### config.mk
export PLATFORM = ihp-sg13g2
export DESIGN_NAME = mips_cpu_pc_unit
export DESIGN_NICKNAME = d
export VERILOG_FILES = /design/src/rtl/mips_cpu_pkg.sv /design/src/rtl/mips_cpu_pc_unit.sv
export SDC_FILE = /design/constraint.sdc
export NUM_CORES = 1
export LEC_CHECK = 0
export BUFFER_PORTS_ARGS = -buffer_cell sg13g2_buf_2
export CORE_MARGIN = 24
export CORE_UTILIZATION = 45
export CTS_BUF_LIST = sg13g2_buf_8 sg13g2_buf_16
export CTS_CLUSTER_DIAMETER = 150
export DETAILED_ROUTE_END_ITERATION = 7
export GPL_ROUTABILITY_DRIVEN = 1
export PLACE_DENSITY = 0.7
export SKIP_LAST_GASP = 1
export SLEW_MARGIN = 15
export SYNTH_ARGS = -nofsm -noshare
export SYNTH_HDL_FRONTEND = slang
export SYNTH_SLANG_ARGS = --single-unit
### constraint.sdc
create_clock -name clk -period 3.6 [get_ports clk]
set_input_delay 1.08 -clock clk [delete_from_list [all_inputs] [get_ports clk]]
set_output_delay 1.08 -clock clk [all_outputs]
set_load 0.02 [all_outputs]
### src/rtl/mips_cpu_pkg.sv
// Shared PC-unit types and constants for mips_cpu_harvard.
package mips_cpu_pkg;

  typedef enum logic [1:0] {
    RUN    = 2'd0,
    DELAY  = 2'd1,
    HALTED = 2'd2
  } pc_state_t;

  localparam logic [31:0] DEFAULT_RESET_VECTOR = 32'hBFC0_0000;
  localparam logic [31:0] DEFAULT_HALT_ADDR    = 32'h0000_0000;
  localparam logic [31:0] INSTR_BYTES          = 32'd4;

endpackage

### src/rtl/mips_cpu_pc_unit.sv
// Program counter with one-slot branch delay sequencing and halt-on-fetch-of-HALT_ADDR.
// Optional MIPS_PC_ALIGN_CHECK_EN: misaligned redirect raises a sticky fault and halts.
module mips_cpu_pc_unit
  import mips_cpu_pkg::*;
#(
  parameter logic [31:0] RESET_VECTOR = DEFAULT_RESET_VECTOR,
  parameter logic [31:0] HALT_ADDR    = DEFAULT_HALT_ADDR
) (
  input  logic        clk,
  input  logic        reset,
  input  logic        clk_enable,
  input  logic        stall,
  input  logic        redirect_valid,
  input  logic [31:0] redirect_target,
  output logic [31:0] instr_address,
  output logic [31:0] pc_plus8,
  output logic        in_delay_slot,
  output logic        active,
  output logic        misalign_fault
);

  pc_state_t   r_state;
  pc_state_t   w_state_next;
  logic [31:0] r_pc;
  logic [31:0] w_pc_next;
  logic [31:0] r_target;
  logic [31:0] w_target_next;
  logic        r_active;
  logic        w_active_next;
  logic        w_advance;

`ifdef MIPS_PC_ALIGN_CHECK_EN
  logic        r_fault;
  logic        w_fault_next;
`endif

  assign w_advance = clk_enable & ~stall & (r_state != HALTED);

  always_comb begin
    w_state_next  = r_state;
    w_pc_next     = r_pc;
    w_target_next = r_target;
    w_active_next = r_active;
`ifdef MIPS_PC_ALIGN_CHECK_EN
    w_fault_next  = r_fault;
`endif
    if (w_advance) begin
      case (r_state)
        RUN: begin
          w_pc_next = r_pc + INSTR_BYTES;
          if (redirect_valid) begin
            w_target_next = redirect_target;
            w_state_next  = DELAY;
`ifdef MIPS_PC_ALIGN_CHECK_EN
            if (redirect_target[1:0] != 2'b00) begin
              w_fault_next = 1'b1;
            end
`endif
          end
        end
        DELAY: begin
          // Redirects seen while fetching the delay slot are dropped: first one wins.
`ifdef MIPS_PC_ALIGN_CHECK_EN
          if (r_fault) begin
            w_state_next  = HALTED;
            w_active_next = 1'b0;
          end else begin
            w_pc_next    = r_target;
            w_state_next = RUN;
          end
`else
          w_pc_next    = r_target;
          w_state_next = RUN;
`endif
        end
        default: ;
      endcase
      // Fetching HALT_ADDR stops the CPU on the same edge (JR r0, pc wrap).
      if (w_pc_next == HALT_ADDR) begin
        w_state_next  = HALTED;
        w_active_next = 1'b0;
      end
    end
  end

  always_ff @(posedge clk) begin
    if (reset) begin
      r_state  <= RUN;
      r_pc     <= RESET_VECTOR;
      r_target <= 32'h0;
      r_active <= 1'b1;
    end else begin
      r_state  <= w_state_next;
      r_pc     <= w_pc_next;
      r_target <= w_target_next;
      r_active <= w_active_next;
    end
  end

`ifdef MIPS_PC_ALIGN_CHECK_EN
  always_ff @(posedge clk) begin
    if (reset) begin
      r_fault <= 1'b0;
    end else begin
      r_fault <= w_fault_next;
    end
  end

  assign misalign_fault = r_fault;
`else
  assign misalign_fault = 1'b0;
`endif

  assign instr_address = r_pc;
  assign pc_plus8      = r_pc + (INSTR_BYTES << 1);
  assign in_delay_slot = (r_state == DELAY);
  assign active        = r_active;

endmodule

Word-level counts from Yosys, hierarchy flattened. Cells that the tools add are included.

Bits in registers: 67. Bits in latches: 0. Bits in writable memories: 0. Memory bits (read-only): 0. Input port bits: 37. Output and inout bits: 67. Word-level logic and storage cells: 23. Memories: 0.

$add $sub $neg: 2. Multiply operators: 0. Div/mod/pow operators: 0. Magnitude comparators: 0. Eq/ne operators: 3. Shift-type cells: 0. Multiplexer cells: 5. Bitwise gates (word level): 3. Reduce and logical (&&, ||, !) cells: 6.

Operators with widths (number): $pmux W32 S2 (1); $add A32 B3 Y32 const B (1); $add A32 B4 Y32 const B (1); $logic_not A32 Y1 (1); $mux W32 (1); $reduce_and A3 Y1 (2); $mux W2 (2); $pmux W2 S2 (1); $ne A3 B3 Y1 const B (1); $reduce_bool A3 Y1 (1); $and A1 B1 Y1 (2); $eq A2 B1 Y1 const B (1); $logic_not A2 Y1 (1); $ne A2 B2 Y1 const B (1); $reduce_and A2 Y1 (1); $not A1 Y1 (1).

Logic depth before layout (Yosys ltp). Gate-level depths: netlist of run 1.

Depth in word-level cells: 7. Gate-level depth with buffers: 12. Depth with buffers taken out: 9.

Least setup slack after synthesis of run 1. OpenSTA, ideal clock, no wires.

Path type: reg-to-output. Start point: register r_pc[5] (netlist: instr_address[5]). End point: output port pc_plus8[22]. Data arrival time: 1.385 ns. Required time: 2.520 ns. Path slack: 1.135 ns. Cell stages (with the launch flop): 9. Buffers on the path: 2. Cell sequence: dfrbpq_1 > buf_8 > nand3_1 > buf_2 > nor4_2 > nand2_1 > nor2_1 > nand2_1 > xnor2_1.

Word-level cells in the longest chain between the ends: 1.

RTL lines: start: declaration (line mips_cpu_pc_unit.sv:24) `logic [31:0] r_pc;`; start signal: assignment (line mips_cpu_pc_unit.sv:94) `r_pc <= w_pc_next;`; $add A32 B4 Y32 (line mips_cpu_pc_unit.sv:115) `assign pc_plus8 = r_pc + (INSTR_BYTES << 1);`; end: declaration (line mips_cpu_pc_unit.sv:16) `output logic [31:0] pc_plus8,`.

Every way passes these cells.

Worst setup path in the final report of run 1.
Start point: register r_pc[12] (netlist: instr_address[12]). End point: output port pc_plus8[22].

Same word-level chain as after synthesis.

==> impl_results.md, run 1 <==
- Synth top area cells: dfrbpq_1, nand2_1, a21oi_1
- Synth Area per Inst: around 14 µm²
- Hold WC Path Type: flop to flop
- Crit path from: instr_address[12]$_SDFFE_PP0P_
- Worst skew pair latency: 0.30 ns
- Setup Viol. Count Final: 0
- Count leader, synth: nand2_1
- Die X: 187 µm
- Failing checks: fanout limit
- Reg2reg start: r_state[1]$_SDFFE_PP0P_
- Largest net degree at the start of global routing: 17
- Setup Crit Path Kind: flop to output pin
- Initial antenna violation count: 0
- Pre-antenna DRT Iters: 5
- Reg clk slew, reported paths: around 0.030 ns
- Hold-fix buffers, CTS: 0
- Multi-input logic area: 4540 µm²
- VDD IR max: between 4 and 5 mV
- Core region area: roughly 19000 µm²
- Filler instances: between 1000 and 1500
- RSZ-0062 raised after global routing: false
- CTS HTree Levels: 4
- Crit path max fanout: 8
- Max Cap Viol: 0
- Cell Area, Synth: 8700 µm²
- Initial Util: between 40% and 50%
- Iteration-0 DRC count of the detailed router: 450
- Reg2reg end: active$_SDFFE_PP1P_
- Synth area leader: dfrbpq_1
- I/O pin count: around 100
- Synth top area share: about 38%
- CP Capture Type: output pin
- Seq/Total Area, Yosys: between 30% and 40%
- Vias in the first global route: ~5000
- Final hold violation count: 0
- Tap cells: 0
- DRC errors left: 0
- Place WS: ~0.81 ns
- All-Layer GR Usage: under 10%
- CTS Sinks: 67
- First-pass GRT wire length: 34.9 mm
- R2r setup slk: between 1 and 1.5 ns
- Area grow syn2layout: 22.2%
- Arrival time of the worst setup path: 2.08 ns
- Worst Tran Pin Value: about 0.41 ns
- DPL Wire Length: 18.4 mm
- Fin. max-slew vios: 0
- CTS max path bufs: 2
- Worst relative slew slack: a little over four fifths
- Status: finished, violations left
- Max Fclk: 316 MHz
- WL Metal3: 10.3 mm
- Pwr dens: 204 nW/µm²
- Die H: around 190 µm
- Setup crit end: pc_plus8[22]
- Site row count: 36
- Via count: roughly 5100
- Metal2 WL: between 10 and 15 mm
- Startpoint Class: flop
- Number of nets in the layout: approximately 850
- Avg WL per Cell: ~28 µm
- Period minus WS final: about 3.2 ns
- Total grt overflow: 0
- IO buf count: between 100 and 150
- Final TNS setup: 0 ns
- Via density: about 6.2
- Static Leakage: roughly 560 nW
- DRT Wirelength: about 23 mm
- Placer's final routability congestion estimate: approximately 0.54
- Synth cell count leaders: nand2_1, dfrbpq_1, a21oi_1, buf_1, nor2_1
- Die area: 35000 µm²
- FF+latch count, synth: 67
- PostCTS Resize Cnt: 0
- Post-Route Utilization: between 50% and 60%
- Seq. cell area: ~3300 µm²
- Worst path required time: 2.52 ns
- Period utilization: 87.8%
- Root Buffer: buf_8
- CTS tree: built
- Inserted Diodes: 0
- Primary FF master, synth: dfrbpq_1
- Pins over their fanout limit: 1
- Library cells used by synthesis: 31
- Wire length on Metal4: approximately 1.7 mm
- Layout cell share with drive strength beyond 1: approximately 15%
- Post-route ant nets: 0
- Worst Skew: 0.00384 ns
- Yosys warning count: 1
- Worst setup margin: around 0.44 ns
- Inserted Clock Buffers: 17
- Setup bufs post-CTS: 0
- Post-Synthesis Cells: approximately 640
- Worst-case reg-to-reg path depth: 9
-- sequential cells by signal (all words and copies together) (netlist names) --
register,count
r_state,2
active,1
instr_address,32
r_target,32
-- report_power, final --
part | total (mW) | switching (mW) | internal (mW)
logic | 0.165 | 0.106 | 0.0586
clock network | 0.963 | 0.288 | 0.675
registers | 1.04 | 0.0145 | 1.02
total | 2.16 | 0.409 | 1.75
-- metrics by stage --
stage          power [mW]  instance area, µm²  std cells  hold WS [ns]
2_1_floorplan        1.15                9180        710         0.275
3_3_place_gp         1.21                9810        795         0.288
3_5_place_dp         1.21                9810        795         0.298
4_1_cts              2.18               10600        825         0.306
5_1_grt              2.23               10600        825         0.320
6_report             2.16               10600        825         0.302
-- logic make-up after synthesis --
logic type | synth area share, %
buffers and inverters | 9.91
other | 0.167
AOI/OAI and AO/OA | 14.8
muxes | 0.834
and+or+nand+nor | 31.8
DFF | 37.7
xor gates and xnor gates | 4.67
-- cell usage in the layout (no fill, tap or decap), drive strengths merged, types with 4 or more instances in the layout --
| cell type | instances |
|---|---|
| inv | 34 |
| o21ai | 31 |
| dfrbpq | 67 |
| a21oi | 65 |
| nand4 | 24 |
| nor3 | 20 |
| nand2b | 18 |
| nor4 | 15 |
| nand3 | 29 |
| and3 | 11 |
| xor2 | 7 |
| or2 | 5 |
| nand2 | 115 |
| mux2 | 4 |
| nor2b | 7 |
| buf | 181 |
| and2 | 14 |
| and4 | 11 |
| xnor2 | 21 |
| nor2 | 43 |
| a21o | 8 |
| a221oi | 13 |
| tiehi | 67 |
| a22oi | 12 |
-- metal layers --
metal   track usage [%]  vias to the layer above  part of all wire, %
Metal2             22.4                     2277                   47
Metal4            0.313                       23                  7.2
Metal1                -                     2549                    -
Metal5                0                        -                 0.69
Metal3             14.2                      279                   45
-- how the worst min path moves through the flow --
stage	end	cells past startpoint	slack [ns]	startpoint
4_1_cts	r_target[25]$_SDFFE_PP0P_	2	0.31	r_target[25]$_SDFFE_PP0P_
2_1_floorplan	r_target[15]$_SDFFE_PP0P_	2	0.28	r_target[15]$_SDFFE_PP0P_
6_report	r_target[25]$_SDFFE_PP0P_	2	0.30	r_target[25]$_SDFFE_PP0P_
3_3_place_gp	r_target[15]$_SDFFE_PP0P_	2	0.29	r_target[15]$_SDFFE_PP0P_
5_1_grt	r_target[21]$_SDFFE_PP0P_	2	0.32	r_target[21]$_SDFFE_PP0P_
3_5_place_dp	r_target[21]$_SDFFE_PP0P_	2	0.30	r_target[21]$_SDFFE_PP0P_
-- worst max-delay path, cell delays in order, from the launching register on --
cell	delay [ns]
dfrbpq_1	0.28
nand4_1	0.36
nor4_2	0.41
nand2_1	0.29
nor2_1	0.15
nand2_1	0.09
xnor2_1	0.11
buf_2	0.11
-- area by class of cell --
class / count / area share, %
Tie cell: 68 / 4.64
Inverter: 21 / 1.08
Sequential cell: 67 / 30.9
Clock buffer: 17 / 7.05
Clock inverter: 13 / 0.666
Multi-Input combinational cell: 475 / 42.7
Timing Repair Buffer: 164 / 12.9
Note: power is estimated with default switching activity, not from simulation.
==> inputs of run 2 (changes only) <==
==> constraint.sdc (replaced) <==
create_clock -name clk -period 3.1 [get_ports clk]
set_input_delay 0.93 -clock clk [delete_from_list [all_inputs] [get_ports clk]]
set_output_delay 0.93 -clock clk [all_outputs]
set_load 0.02 [all_outputs]
==> run 2 against run 1 <==
The run still ends with fanout limit unresolved. First-iteration DRC count is 12% lower. Final cell count is 0.12% higher. Routed wire length is 0.15% lower. Sequential power is 15% higher. Clock-buffer cell count stayed put. Die area stayed put. Sequential share of layout area hardly changed. Clock skew is 0.0079 ns higher. Global-route usage is 0.11 points lower. Clock power is 16% higher. Largest power group unchanged.
==> impl_results.md, run 2 (synthesis gave the netlist of run 1 again) <==
- Status: finished, violations left
- Failing checks: fanout limit
- Worst skew pair latency: 0.30 ns (about the same)
- Number of nets in the layout: 852 (+0.12%)
- Crit path max fanout: 7 (-1)
- All-Layer GR Usage: 8.87% (-0.11 points)
- Root Buffer: buf_8
- Initial antenna violation count: 0 (unchanged)
- Via density: 6.20 (-0.18%)
- Largest stage delay, worst path: 0.35 ns (-0.06 ns)
- Core region area: 18900 µm² (unchanged)
- Largest net degree at the start of global routing: 17 (unchanged)
- R2r setup slk: 0.72 ns (-0.53 ns)
- Max Cap Viol: 0 (unchanged)
- Fin. max-slew vios: 0 (unchanged)
- Die X: 187 µm (unchanged)
- Static Leakage: 564 nW (+0.58%)
- CP Capture Type: output pin
- Pwr dens: 236 nW/µm² (+16%)
- Worst path required time: 2.17 ns (-0.35 ns)
- Post-route ant nets: 0 (unchanged)
- RSZ-0062 raised after global routing: false
- Hold Path Sink: r_target[26]$_SDFFE_PP0P_
- VDD IR max: 6.13 mV (+42%)
- Final TNS setup: 0 ns (unchanged)
- Inserted Clock Buffers: 17 (unchanged)
- Initial Util: 46.1% (unchanged)
- CTS Sinks: 67 (unchanged)
- PostCTS Resize Cnt: 0 (unchanged)
- Largest delay share family, worst path: simple AND/OR/NAND/NOR gates
- Placer's final routability congestion estimate: 0.547 (+1.7%)
- CTS max path bufs: 2 (unchanged)
- Setup Viol. Count Final: 0 (unchanged)
- CTS tree: built
- Worst Tran Pin Value: 0.526 ns (+0.116 ns)
- Pre-antenna DRT Iters: 4 (-1)
- Period utilization: between 90% and 100%
- Worst relative slew slack: 79.0% (-4.6 points)
- DRC errors left: 0 (unchanged)
- Slowest CP cell: nand4_1
- Reg2reg start: instr_address[3]$_SDFFE_PP0P_
- Site row count: 36 (unchanged)
- Pins over their fanout limit: 1 (unchanged)
- Worst Skew: 0.0117 ns (+0.00789 ns)
- Die area: 35000 µm² (unchanged)
- Crit-path cells: buf_1 -> and3_1 -> nand4_1 -> nor3_2 -> nand4_1 -> xnor2_1 -> buf_2
- DPL Wire Length: 18.4 mm (about the same)
- IO buf count: 102 (unchanged)
- Inserted Diodes: 0 (unchanged)
- Startpoint Class: flop
- Commonest non-fill, non-tap cell in the layout: nand2_1
- Most frequent cells in the layout: nand2_1, buf_2, dfrbpq_1, tiehi, a21oi_1
- Hold Startpoint: r_target[26]$_SDFFE_PP0P_
- Worst-case reg-to-reg path depth: 10 (+1)
- I/O pin count: 104 (unchanged)
- Max Fclk: ~340 MHz
- Total grt overflow: 0 (unchanged)
- Via count: 5125 (-0.059%)
- Cell total after placement: 796 (+0.13%)
- Vias in the first global route: 5026 (-0.36%)
- Setup Crit Path Kind: flop to output pin
- Avg WL per Cell: 27.8 µm (-0.27%)
- Area grow syn2layout: 22.2% (about the same)
- Place WS: 0.566 ns (-0.240 ns)
- Reg2reg end: active$_SDFFE_PP1P_
- Hold-fix buffers, CTS: 0 (unchanged)
- Final hold violation count: 0 (unchanged)
- Period minus WS final: 2.94 ns
- Arrival time of the worst setup path: 2.01 ns (-0.07 ns)
- Worst path most repeated cell: nand4_1
- DRT Wirelength: 23.0 mm (-0.15%)
- CTS HTree Levels: 4 (unchanged)
- Iteration-0 DRC count of the detailed router: 396 (-12%)
- Tap cells: 0 (unchanged)
- Hold WC Path Type: flop to flop
- Setup bufs post-CTS: 0 (unchanged)
- Finished Layout Cells: 826 (+0.12%)
- Layout cell share with drive strength beyond 1: 14.8% (-0.018 points)
- Crit path from: instr_address[3]$_SDFFE_PP0P_
- Worst setup margin: 0.157 ns (-0.281 ns)
- Worst path bufs/invs: 2 (+1)
- Die H: 187 µm (unchanged)
- First-pass GRT wire length: 34.7 mm (-0.43%)
- Hold Crit Depth: 2 (unchanged)
- Reg clk slew, reported paths: 0.03 ns (about the same)
[run 2: cell types whose count changed in the layout (fill, tap and decap cells not counted)]
cell   before  now
buf_1      62   63
[run 2: final cells by class]
type | count | area [µm²]
sequential | 67 | 3280
multi-input combinational | 475 | 4540
clock inverter | 13 | 70.8
clock buffer | 17 | 749
fill | 1095 | 8240
tie | 68 | 494
inverter | 21 | 114
timing repair buffer | 165 | 1380
[run 2: metal layers]
layer   up-vias  GRT usage, %  wire, µm
Metal1     2540             -         -
Metal2     2331          22.1     11200
Metal3      247          14.1     10600
Metal4        7         0.221      1220
Metal5        -             0        27
[run 2: worst max path at each step]
stage,end,depth (start not counted)
floorplan,pc_plus8[22],8
global placement,pc_plus8[29],7
detailed placement,pc_plus8[29],7
CTS,pc_plus8[26],7
global route,pc_plus8[20],7
finish,pc_plus8[26],7
[run 2: power breakdown]
part | switching [mW] | internal (mW)
combinational | 0.123 | 0.0680
clock | 0.335 | 0.784
sequential | 0.0185 | 1.19
total | 0.476 | 2.04
[run 2: tightest hold or removal path: cells and delay by family (launching register included)]
family | cells | cell delay (ns)
AND/OR/NAND/NOR | 1 | 0.04
AO/OA/AOI/OAI | 1 | 0.05
flip-flops | 1 | 0.17
[run 2: stage by stage]
stage / hold WS [ns] / utilization (%) / cell area (µm²) / total power [mW]
after detailed placement: 0.293 / 52.0 / 9810 / 1.40
after CTS: 0.301 / 56.3 / 10600 / 2.52
after global routing: 0.326 / 56.3 / 10600 / 2.58
after floorplan: 0.275 / - / 9180 / 1.33
after global placement: 0.289 / 52.0 / 9810 / 1.40
final: 0.300 / 56.3 / 10600 / 2.51
